===== config.mk =====
export PLATFORM = asap7
export DESIGN_NAME = sublist_writer
export DESIGN_NICKNAME = d
export VERILOG_FILES = /design/src/rtl/sublist_writer.sv
export SDC_FILE = /design/constraint.sdc
export NUM_CORES = 1
export LEC_CHECK = 0
export BUFFER_PORTS_ARGS = -buffer_cell BUFx2_ASAP7_75t_R
export CAP_MARGIN = 20
export CORE_ASPECT_RATIO = 1.2
export CORE_MARGIN = 0.5
export CORE_UTILIZATION = 45
export CORNER = WC
export DETAILED_ROUTE_END_ITERATION = 6
export GPL_TIMING_DRIVEN = 0
export PLACE_DENSITY = 0.68
export SYNTH_ARGS = -nofsm -noshare
export SYNTH_HDL_FRONTEND = slang
export SYNTH_SLANG_ARGS = --single-unit

===== constraint.sdc =====
# times in ps, capacitances in fF
create_clock -name clk -period 493 [get_ports clk]
set_input_delay 24.65 -clock clk [delete_from_list [all_inputs] [get_ports clk]]
set_output_delay 24.65 -clock clk [all_outputs]
set_load 2 [all_outputs]

===== src/rtl/sublist_writer.sv =====
// sublist_writer: fills the inactive bank of the sublist line RAM with glyph columns and swaps banks on rd_sync.
// Optional control-code filtering is enabled by defining SUBLIST_CTRL_FILTER_EN.
module sublist_writer #(
    parameter int CHAR_W = 8,
    parameter int CHAR_H = 16,
    parameter int CPSBLN = 32,
    parameter int CODE_W = 7
) (
    input  logic                                  clk,
    input  logic                                  rst,
    input  logic                                  char_valid,
    input  logic [CODE_W-1:0]                     char_code,
    input  logic                                  char_eol,
    output logic                                  char_ready,
    output logic [CODE_W+$clog2(CHAR_W)-1:0]      font_addr,
    input  logic [CHAR_H-1:0]                     font_col,
    output logic                                  wr_en,
    output logic                                  wr_bank,
    output logic [$clog2(CPSBLN*CHAR_W)-1:0]      wr_addr,
    output logic [CHAR_H-1:0]                     wr_data,
    output logic                                  rd_bank,
    input  logic                                  rd_sync,
    output logic                                  line_done
);
    localparam int LW = $clog2(CHAR_W);
    localparam int CW = $clog2(CHAR_W + 1);
    localparam int SW = $clog2(CPSBLN + 1);
    localparam int AW = $clog2(CPSBLN * CHAR_W);
    localparam int FW = CODE_W + LW;

    typedef enum logic [1:0] {IDLE, FETCH, PAD, WAIT_SYNC} state_t;

    state_t            state, state_n;
    logic [CW-1:0]     col, col_n;
    logic [SW-1:0]     slot, slot_n;
    logic [CODE_W-1:0] code, code_n, in_code;
    logic              eol, eol_n, blank, blank_n, in_eol, in_blank;
    logic              rd_bank_n, char_ready_n, wr_en_n, line_done_n;
    logic [AW-1:0]     wr_addr_n;
    logic [CHAR_H-1:0] wr_data_n;
    logic [FW-1:0]     font_addr_n;

`ifdef SUBLIST_CTRL_FILTER_EN
    assign in_blank = (char_code < CODE_W'('h20)) || (char_code == CODE_W'('h7F));
    assign in_code  = in_blank ? CODE_W'('h20) : char_code;
    assign in_eol   = char_eol || (char_code == CODE_W'('h0A));
`else
    assign in_blank = 1'b0;
    assign in_code  = char_code;
    assign in_eol   = char_eol;
`endif

    assign wr_bank = ~rd_bank;

    // Next state and next registered outputs; every output is a flop so writes track state by one cycle
    always_comb begin
        state_n      = state;
        col_n        = col;
        slot_n       = slot;
        code_n       = code;
        eol_n        = eol;
        blank_n      = blank;
        rd_bank_n    = rd_bank;
        char_ready_n = 1'b0;
        wr_en_n      = 1'b0;
        wr_addr_n    = wr_addr;
        wr_data_n    = wr_data;
        font_addr_n  = font_addr;
        line_done_n  = 1'b0;
        case (state)
            IDLE: begin
                char_ready_n = 1'b1;
                if (char_valid) begin
                    state_n      = FETCH;
                    col_n        = '0;
                    code_n       = in_code;
                    eol_n        = in_eol;
                    blank_n      = in_blank;
                    font_addr_n  = {in_code, {LW{1'b0}}};
                    char_ready_n = 1'b0;
                end
            end
            FETCH: begin
                if (col != CW'(CHAR_W)) begin
                    col_n       = col + CW'(1);
                    font_addr_n = {code, col_n[LW-1:0]};
                    wr_en_n     = 1'b1;
                    wr_addr_n   = AW'(slot * CHAR_W) + AW'(col);
                    wr_data_n   = blank ? '0 : font_col;
                    if (col == CW'(CHAR_W - 1))
                        slot_n = slot + SW'(1);
                end else if (slot == SW'(CPSBLN)) begin
                    state_n = WAIT_SYNC;
                end else if (eol) begin
                    state_n   = PAD;
                    wr_en_n   = 1'b1;
                    wr_addr_n = AW'(slot * CHAR_W);
                    wr_data_n = '0;
                end else begin
                    state_n      = IDLE;
                    char_ready_n = 1'b1;
                end
            end
            PAD: begin
                if (wr_addr == AW'(CPSBLN * CHAR_W - 1)) begin
                    state_n = WAIT_SYNC;
                end else begin
                    wr_en_n   = 1'b1;
                    wr_addr_n = wr_addr + AW'(1);
                    wr_data_n = '0;
                end
            end
            WAIT_SYNC: begin
                if (rd_sync) begin
                    state_n      = IDLE;
                    rd_bank_n    = ~rd_bank;
                    line_done_n  = 1'b1;
                    slot_n       = '0;
                    char_ready_n = 1'b1;
                end
            end
            default: state_n = IDLE;
        endcase
    end

    // State and output registers with synchronous active-low reset discarding any partial line
    always_ff @(posedge clk) begin
        if (!rst) begin
            state      <= IDLE;
            col        <= '0;
            slot       <= '0;
            code       <= '0;
            eol        <= 1'b0;
            blank      <= 1'b0;
            rd_bank    <= 1'b0;
            char_ready <= 1'b1;
            wr_en      <= 1'b0;
            wr_addr    <= '0;
            wr_data    <= '0;
            font_addr  <= '0;
            line_done  <= 1'b0;
        end else begin
            state      <= state_n;
            col        <= col_n;
            slot       <= slot_n;
            code       <= code_n;
            eol        <= eol_n;
            blank      <= blank_n;
            rd_bank    <= rd_bank_n;
            char_ready <= char_ready_n;
            wr_en      <= wr_en_n;
            wr_addr    <= wr_addr_n;
            wr_data    <= wr_data_n;
            font_addr  <= font_addr_n;
            line_done  <= line_done_n;
        end
    end
endmodule


==> results of run 1 <==
[power groups by stage]
stage / clock, mW / combinational [mW] / sequential [mW]
floorplan: 0 / 0.105 / 0.143
finish: 0.0512 / 0.135 / 0.140
CTS: 0.0524 / 0.136 / 0.140
global placement: 0 / 0.130 / 0.145
detailed placement: 0 / 0.131 / 0.145
global route: 0.0552 / 0.142 / 0.141
[kinds of logic after synthesis]
| group | count (synthesis) | synth area share [%] |
|---|---|---|
| AND/OR/NAND/NOR | 120 | 25.12 |
| buffers and inverters | 91 | 13.07 |
| XOR/XNOR | 5 | 1.811 |
| AO/OA/AOI/OAI | 92 | 23.77 |
| flip-flops | 55 | 36.22 |
[cell type report]
type / count / area share (%)
sequential: 55 / 29.79
buffer: 44 / 6.880
multi-input combinational: 217 / 41.71
clock buffer: 5 / 0.9480
tap: 80 / 4.334
inverter: 47 / 3.873
clock inverter: 2 / 0.4063
timing repair buffer: 88 / 12.05
[worst reg2reg max path, stage delays in order (launching register included)]
cell	delay [ps]
DFFHQNx1	119
OR4x1	70
OA211x2	53
BUFx6f	32
AO211x2	46
BUFx2	51
OA211x2	62
BUFx2	30
[layer usage]
layer  GRT usage (%)  vias up  wire (µm)
M4             2.219       41         54
M7                 0        -          0
M6                 0        0          0
M2             19.99     1701        337
M3             19.16      146        419
M5             2.790        0         26
M1                 -     1383          -
[through the flow]
| step | cells | hold WS [ps] |
|---|---|---|
| floorplan | 363 | 27.51 |
| global placement | 509 | 65.31 |
| detailed placement | 509 | 64.70 |
| CTS | 538 | 1.534 |
| global route | 538 | 3.606 |
| finish | 538 | 3.676 |
[how the worst max path moves through the flow]
stage	endpoint	slack, ps	depth (start not counted)
2_1_floorplan	wr_addr[0]	40	7
3_3_place_gp	wr_data[13]	3	7
3_5_place_dp	wr_data[12]	1	7
4_1_cts	wr_en	35	7
5_1_grt	wr_en	24	7
6_report	wr_en	34	7
[registers in the layout, summed over array words and instances (netlist names)]
register	count
wr_en	1
code	7
wr_data	16
font_addr	10
wr_addr	8
rd_bank	1
eol	1
slot	6
state	2
char_ready	1
line_done	1
col	1
[cell usage after synthesis (2+ instances only)]
cell,n
AND2x2,21
AND2x4,3
AND3x1,27
AO21x1,10
AO31x2,2
AOI211x1,3
AOI21x1,2
BUFx2,32
BUFx3,6
BUFx6f,5
DFFHQNx1,55
INVx1,46
NAND2x1,26
NOR2x1,11
NOR3x1,2
OA211x2,31
OA21x2,34
OAI21x1,6
OAI22x1,2
OR2x2,7
OR3x1,12
OR4x1,4
OR4x2,3
XNOR2x2,5
[what timing repair did]
item / CTS / global route
hold buffers: 20 / 0
setup endpoints to repair: 7 / 0
hold endpoints to repair: 18 / 0
setup buffers: 2 / 0
==> flow_metrics.env, run 1 <==
export IMPL_outcome="complete, no violations"
export IMPL_avgSynthCellArea_um2=0.1220
export IMPL_cts_tree="built"
export IMPL_slowest_delay_ps=119
export IMPL_reg2reg_from="wr_addr[4]"
export IMPL_maxSlewViolCount=0
export IMPL_p_per_area_mw_per_mm2=6060
export IMPL_mostFrequentLayoutCells="BUFx2 (119), DFFHQNx1 (55), INVx1 (46)"
export IMPL_grt_pass1_vias=3309
export IMPL_seqPwrFrac_pct=42.9
export IMPL_startpoint="wr_addr[4]"
export IMPL_drive_above_1_share_pct=54.15
export IMPL_core_area_um2=96.81
export IMPL_yosys_cell_types_count=32
export IMPL_cts_root_buffer="BUFx4"
export IMPL_gp_congestion=0.5526
export IMPL_hold_violations=0
export IMPL_holdPathEnd="slot[5]"
export IMPL_antennaDiodeCount=0
export IMPL_ff2ff_path_depth=7
export IMPL_dieArea_um2=119.3
export IMPL_area_growth_pct=21.57
export IMPL_pwr_share_comb_pct=41.4
export IMPL_fp_row_count=40
export IMPL_clockBufferDepth=2
export IMPL_h_tree_depth=2
export IMPL_critPathLaunchType="flop"
export IMPL_io_pins=67
export IMPL_insertion_delay_ps=87
export IMPL_cp_num_buf_inv=3
export IMPL_p_leak_nw=730.1
export IMPL_syn_inst=363
export IMPL_path_clk_slew_ps=46
export IMPL_final_antenna_net_count=0
export IMPL_synthesis_area_um2=44.28
export IMPL_worst_ep_required_time_ps=581
export IMPL_synth_top_area_share_pct=36.22
export IMPL_fin_crit_sh_pct=93.16
export IMPL_slew_headroom_pct=71.12
export IMPL_yosys_area_top_type="DFFHQNx1"
export IMPL_skew_ps=6.537
export IMPL_critPathMaxFanout=10
export IMPL_start_util_pct=45.74
export IMPL_drc=0
export IMPL_preCtsSetupSlack_ps=1.094
export IMPL_yosys_top_cells_area="DFFHQNx1 (36%), OA211x2 (8.2%), OA21x2 (7.8%)"
export IMPL_yosys_warnings=1
export IMPL_peakVddDrop_v=0.001828
export IMPL_p_clk_share_pct=15.7
export IMPL_cts_resized=0
export IMPL_final_common_cell="BUFx2"
export IMPL_vias=3271
export IMPL_tightest_slew_ps=92.43
export IMPL_setup_viol=0
export IMPL_holdCritPathClass="primary input to flop"
export IMPL_fmax_ghz=2.177
export IMPL_worstReg2RegEnd="wr_en"
export IMPL_timing_max_cap_violations=0
export IMPL_rsz0062_at_grt="false"
export IMPL_grt_usage_pct=9.096
export IMPL_multi_input_comb_area_um2=22.45
export IMPL_crit_arrival_ps=547
export IMPL_dr_pass1_iters=4
export IMPL_rrSetupSlack_ps=34
export IMPL_fillers=549
export IMPL_cts_buffers=5
export IMPL_synth_nets=391
export IMPL_setup_tns_ps=0
export IMPL_period_needed_ps=459.3
export IMPL_grt_max_degree=18
export IMPL_cpMaxStageDelayCell="DFFHQNx1"
export IMPL_power_mw=0.3262
export IMPL_grt_pass1_wl_mm=1.396
export IMPL_fin_area_um2=53.83
export IMPL_gr_total_overflow=0
export IMPL_fp_dieW_um=10.06
export IMPL_ys_seq_area_share_pct=36.22
export IMPL_crit_path_end_kind="flop"
export IMPL_wl_per_cell_um=1.558
export IMPL_worstPathCellList="OR4x1, OA211x2, BUFx6f, AO211x2, BUFx2, OA211x2, BUFx2"
export IMPL_cts_sinks=55
export IMPL_die_y_um=11.87
export IMPL_holdPathStages=3
export IMPL_placed_area_um2=51.42
export IMPL_finish_utilization_pct=55.60
export IMPL_drt_vias_per_instance=6.080
export IMPL_drtIter0Drc=106
export IMPL_min_from="rst"
export IMPL_switchingPower_mw=0.1085
export IMPL_seqCellArea_um2=16.04
export IMPL_hpwl_um=623.6
export IMPL_routed_wl_um=838
export IMPL_portBuffers=66
export IMPL_switching_share_pct=33.27
export IMPL_async_flop_share_pct=0
export IMPL_synthFlopType="DFFHQNx1"
export IMPL_intPower_mw=0.2170
export IMPL_nets=486
export IMPL_fin_ws_ps=33.70
export IMPL_path_delay_family="compound AO/OA/AOI/OAI gates"
export IMPL_crit_type="flop to flop"
export IMPL_synth_seq_cells=55
(Power assumes the default switching activity.)
==> run 2: changes to the inputs <==
--- a/config.mk
+++ b/config.mk
@@ -8,5 +8,5 @@
 export BUFFER_PORTS_ARGS = -buffer_cell BUFx2_ASAP7_75t_R
 export CAP_MARGIN = 20
-export CORE_ASPECT_RATIO = 1.2
+export CORE_ASPECT_RATIO = 1.25
 export CORE_MARGIN = 0.5
 export CORE_UTILIZATION = 45
@@ -15,4 +15,5 @@
 export GPL_TIMING_DRIVEN = 0
 export PLACE_DENSITY = 0.68
+export SKIP_LAST_GASP = 1
 export SYNTH_ARGS = -nofsm -noshare
 export SYNTH_HDL_FRONTEND = slang
==> constraint.sdc (replaced) <==
# times in ps, capacitances in fF
create_clock -name clk -period 493 [get_ports clk]
set_input_delay 49.3 -clock clk [delete_from_list [all_inputs] [get_ports clk]]
set_output_delay 49.3 -clock clk [all_outputs]
set_load 2 [all_outputs]
==> run 2 against run 1 <==
  * Worst setup slack better by 2.0 ps
  * Critical path depth is 2 higher
  * Count of clock-buffer cells in the layout is 2 higher
  * Cell count is 3.2% lower
  * Routed wire length is 0.24% lower
  * Utilization is 0.10 points higher
  * Via count is 0.98% higher
  * Non-clock buffer count is 18 lower
  * Power is 4.9% higher
  * First-iteration DRC count is 20% lower
  * Die area hardly changed
  * Largest power group unchanged
==> flow_metrics.env, run 2 (same netlist as run 1, synthesis figures left out) <==
export IMPL_tightest_slew_ps=93.27
export IMPL_peakVddDrop_v=0.002446
export IMPL_outcome="complete, no violations"
export IMPL_area_growth_pct=19.59
export IMPL_clockBufferDepth=2
export IMPL_die_y_um=12.09
export IMPL_dr_pass1_iters=3
export IMPL_place_inst=509
export IMPL_grt_pass1_wl_mm=1.403
export IMPL_p_per_area_mw_per_mm2=6465
export IMPL_cts_resized=0
export IMPL_antennaDiodeCount=0
export IMPL_hpwl_um=625.6
export IMPL_maxSlewViolCount=0
export IMPL_intPower_mw=0.2330
export IMPL_dieArea_um2=119.4
export IMPL_reg2reg_from="wr_addr[4]"
export IMPL_hold_violations=0
export IMPL_insertion_delay_ps=88
export IMPL_start_util_pct=46.58
export IMPL_min_from="font_col[5]"
export IMPL_routed_wl_um=836
export IMPL_switchingPower_mw=0.1086
export IMPL_worst_ep_required_time_ps=587
export IMPL_rsz0062_at_grt="false"
export IMPL_seqPwrFrac_pct=40.9
export IMPL_cts_tree="built"
export IMPL_switching_share_pct=31.73
export IMPL_fin_area_um2=52.95
export IMPL_drt_vias_per_instance=6.340
export IMPL_setup_viol=0
export IMPL_h_tree_depth=2
export IMPL_drtIter0Drc=85
export IMPL_gp_congestion=0.5627
export IMPL_core_area_um2=95.06
export IMPL_cts_root_buffer="BUFx4"
export IMPL_drive_above_1_share_pct=52.38
export IMPL_nets=468
export IMPL_portBuffers=66
export IMPL_p_clk_share_pct=20.2
export IMPL_finalNonFillerCells=521
export IMPL_cts_buffers=5
export IMPL_pwr_share_comb_pct=38.9
export IMPL_mostFrequentLayoutCells="BUFx2 (101), DFFHQNx1 (55), INVx1 (46)"
export IMPL_drc=0
export IMPL_critPathLaunchType="flop"
export IMPL_fp_row_count=40
export IMPL_wl_per_cell_um=1.605
export IMPL_wl_m3_um=429
export IMPL_startpoint="wr_addr[4]"
export IMPL_crit_arrival_ps=552
export IMPL_skew_ps=6.880
export IMPL_cts_sinks=55
export IMPL_critPathMaxFanout=7
export IMPL_fp_dieW_um=9.872
export IMPL_slew_headroom_pct=70.85
export IMPL_crit_path_end_kind="flop"
export IMPL_final_antenna_net_count=0
export IMPL_largest_register="wr_data"
export IMPL_timing_max_cap_violations=0
export IMPL_gr_total_overflow=0
export IMPL_fin_crit_sh_pct=92.76
export IMPL_wl_m4_um=56
export IMPL_grt_pass1_vias=3220
export IMPL_drt_m2_wl_um=327
export IMPL_setup_tns_ps=0
export IMPL_grt_usage_pct=8.897
export IMPL_vias=3303
export IMPL_period_needed_ps=457.3
export IMPL_path_clk_slew_ps=48
export IMPL_crit_type="flop to flop"
export IMPL_grt_max_degree=18
export IMPL_fmax_ghz=2.187
export IMPL_io_pins=67
export IMPL_largest_reg_flops=16
export IMPL_finish_utilization_pct=55.71
export IMPL_reg_top3="wr_data (16), font_addr (10), wr_addr (8)"
export IMPL_placed_area_um2=51.42
export IMPL_p_leak_nw=722.8
export IMPL_holdCritPathClass="primary input to flop"
export IMPL_final_common_cell="BUFx2"
## run 2: cell count changes in the layout (fill, tap and decap cells not counted), sizes merged
cell  change
BUF      -16
INV       -1
## run 2: per-stage QoR
stage | power, mW | setup slack (ps) | hold WS (ps)
final | 0.3424 | 35.68 | 10.39
after global routing | 0.3543 | 22.23 | 6.431
after CTS | 0.3438 | 36.85 | 1.106
after detailed placement | 0.2758 | 5.707 | 89.79
after global placement | 0.2750 | 4.668 | 90.20
after floorplan | 0.2487 | 39.78 | 52.16
## run 2: power groups by stage
stage	clock (mW)	combinational [mW]	sequential (mW)
global placement	0	0.130	0.145
detailed placement	0	0.131	0.145
floorplan	0	0.105	0.143
global route	0.0733	0.140	0.141
CTS	0.0702	0.134	0.140
finish	0.0692	0.133	0.140
## run 2: final timing paths
check	to	slack [ps]	cells after the start
setup / recovery	wr_addr[2]	36	9
hold / removal	wr_data[5]	10	3
setup reg to reg	wr_addr[2]	36	9
hold reg to reg	slot[5]	104	2
## run 2: final cells by class
type | instances | area (µm²)
well taps | 80 | 2.333
multi-input cells | 217 | 22.45
clock inverters | 1 | 0.1021
clock buffers | 7 | 1.064
repair buffers | 70 | 5.176
flip-flops and latches | 55 | 16.04
inverters | 47 | 2.085
plain buffers | 44 | 3.703
fillers | 529 | 42.11
## run 2: worst max-delay path, cell delays in order (launching register included)
cell and delay, ps:
DFFHQNx1 120, OR4x1 70, OA211x2 53, BUFx6f 32, AOI211x1 27, BUFx6f 36
BUFx2 29, OAI21x1 12, OA211x2 56, BUFx3 28
## run 2: per-layer routing
| layer | part of all wire, % | up-vias | GRT usage (%) |
|---|---|---|---|
| M1 | - | 1348 | - |
| M3 | 51 | 164 | 18.81 |
| M7 | 0 | - | 0 |
| M2 | 39 | 1753 | 19.32 |
| M5 | 2.8 | 0 | 2.652 |
| M6 | 0 | 0 | 0 |
| M4 | 6.7 | 38 | 2.445 |
## run 2: what timing repair did
item                                    4_1_cts  5_1_grt
endpoints found under the hold margin         1        1
setup buffers                                 2        0
hold buffers                                  1        1
endpoints found under the setup margin        5        0
==> run 3: changes to the inputs <==
PLACE_DENSITY = 0.71   (was 0.68)
clock period = 390 ps   (was 493 ps; I/O delays follow)
==> run 3 against run 2 <==
  * Worst hold slack worse by 6.8 ps
  * Register-to-register slack worse by 56 ps
  * Count of clock-buffer cells in the layout down 1
  * Critical path type unchanged
  * The flow now finishes with violations (setup timing)
==> flow_metrics.env, run 3 (same netlist as run 1, synthesis figures left out) <==
export IMPL_worstPathCellList="NAND3x2, OA211x2, AO211x2, BUFx6f, AND3x1, OA21x2"
export IMPL_final_common_cell="BUFx2"
export IMPL_grt_pass1_wl_mm=1.426
export IMPL_peakVddDrop_v=0.003063
export IMPL_drive_above_1_share_pct=58.11
export IMPL_crit_type="flop to flop"
export IMPL_p_per_area_mw_per_mm2=7691
export IMPL_period_needed_ps=410.8
export IMPL_die_y_um=12.09
export IMPL_p_leak_nw=808.6
export IMPL_cts_root_buffer="BUFx4"
export IMPL_area_growth_pct=29.60
export IMPL_cts_buffers=5
export IMPL_path_clk_slew_ps=49
export IMPL_dieArea_um2=119.4
export IMPL_path_delay_family="compound AO/OA/AOI/OAI gates"
export IMPL_final_antenna_net_count=0
export IMPL_mostFrequentLayoutCells="BUFx2 (133), DFFHQNx1 (55), INVx1 (44)"
export IMPL_wl_per_cell_um=1.584
export IMPL_clockBufferDepth=2
export IMPL_slew_headroom_pct=65.78
export IMPL_drt_vias_per_instance=6.185
export IMPL_cts_tree="built"
export IMPL_hold_worst_slack_ps=3.632
export IMPL_fin_ws_ps=-20.80
export IMPL_fp_row_count=40
export IMPL_vias=3507
export IMPL_cp_num_buf_inv=1
export IMPL_skew_ps=7.144
export IMPL_cts_sinks=55
export IMPL_grt_max_degree=18
export IMPL_routed_wl_um=898
export IMPL_timing_max_cap_violations=0
export IMPL_slowest_delay_ps=110
export IMPL_place_inst=509
export IMPL_violations="setup timing"
export IMPL_hold_violations=0
export IMPL_grt_usage_pct=9.115
export IMPL_worst_ep_required_time_ps=459
export IMPL_critPathMaxFanout=10
export IMPL_holdCritPathClass="primary input to flop"
export IMPL_finish_utilization_pct=60.37
export IMPL_drtIter0Drc=56
export IMPL_crit_path_end_kind="flop"
export IMPL_maxSlewViolCount=0
export IMPL_drc=0
export IMPL_drt_m2_wl_um=344
export IMPL_outcome="finished with violations"
export IMPL_rsz0062_at_grt="true"
export IMPL_largest_register="wr_data"
export IMPL_start_util_pct=46.58
export IMPL_reg_top3="wr_data (16), font_addr (10), wr_addr (8)"
export IMPL_gr_total_overflow=0
export IMPL_h_tree_depth=2
export IMPL_critPathLaunchType="flop"
export IMPL_portBuffers=66
export IMPL_fillers=519
export IMPL_core_area_um2=95.06
export IMPL_largest_reg_flops=16
export IMPL_crit_arrival_ps=479
export IMPL_cpMaxStageDelayCell="DFFHQNx1"
export IMPL_nets=514
export IMPL_tightest_slew_ps=109.5
export IMPL_insertion_delay_ps=88
export IMPL_setup_tns_ps=-421.5
export IMPL_fin_crit_sh_pct=105.3
export IMPL_wl_m3_um=456
export IMPL_grt_pass1_vias=3322
export IMPL_io_pins=67
export IMPL_fp_dieW_um=9.872
export IMPL_wl_m4_um=59
export IMPL_top_layer_used="M5"
export IMPL_dr_pass1_iters=3
export IMPL_fmax_ghz=2.434
export IMPL_hpwl_um=620.2
export IMPL_antennaDiodeCount=0
export IMPL_gp_congestion=0.5652
export IMPL_finalNonFillerCells=567
export IMPL_setup_viol=35
## run 3: worst reg2reg max path: cells and delay by family (launching register included)
family	cells	stage delay, ps
flops	1	110
simple gates	2	81
buf+inv	1	42
compound gates	3	160
## run 3: final timing paths
kind	from	to	slack, ps	depth (start not counted)
max	font_addr[2]	wr_data[13]	-21	6
min	font_col[4]	wr_data[4]	4	3
max reg2reg	font_addr[2]	wr_data[13]	-21	6
min reg2reg	slot[5]	slot[5]	102	2
## run 3: final cells by class
cell class | count | area (µm²) | share of cell area (%)
plain buffers | 35 | 3.485 | 6.072
clock buffers | 6 | 0.5832 | 1.016
clock inverters | 2 | 0.2041 | 0.3557
inverters | 47 | 2.158 | 3.760
multi-input cells | 217 | 22.98 | 40.04
flip-flops and latches | 55 | 16.04 | 27.95
well taps | 80 | 2.333 | 4.065
repair buffers | 125 | 9.608 | 16.74
## run 3: stage by stage
| stage | cell area (µm²) | power, mW | setup WS (ps) |
|---|---|---|---|
| final | 57.39 | 0.4413 | -20.80 |
| after detailed placement | 51.93 | 0.3555 | -95.93 |
| after global placement | 51.93 | 0.3541 | -102.1 |
| after CTS | 56.00 | 0.4382 | -16.55 |
| after global routing | 57.39 | 0.4563 | -29.50 |
| after floorplan | 44.79 | 0.3211 | -61.97 |
## run 3: what timing repair did
action,4_1_cts,5_1_grt
hold buffers,8,8
gates resized for setup,14,9
cloned,2,1
setup endpoints to repair,48,42
pin swaps,11,19
setup buffers,33,7
endpoints found under the hold margin,8,8
## run 3: where the power goes
group	switching (mW)	internal (mW)	total [mW]
logic	0.0918	0.109	0.201
registers	0.00988	0.163	0.173
clock network	0.0437	0.0230	0.0667
total	0.145	0.295	0.441
## run 3: layer usage
| metal | track usage (%) | vias to the layer above |
|---|---|---|
| M2 | 19.49 | 1847 |
| M1 | - | 1438 |
| M6 | 0 | 0 |
| M7 | 0 | - |
| M3 | 18.89 | 174 |
| M4 | 2.411 | 48 |
| M5 | 3.651 | 0 |
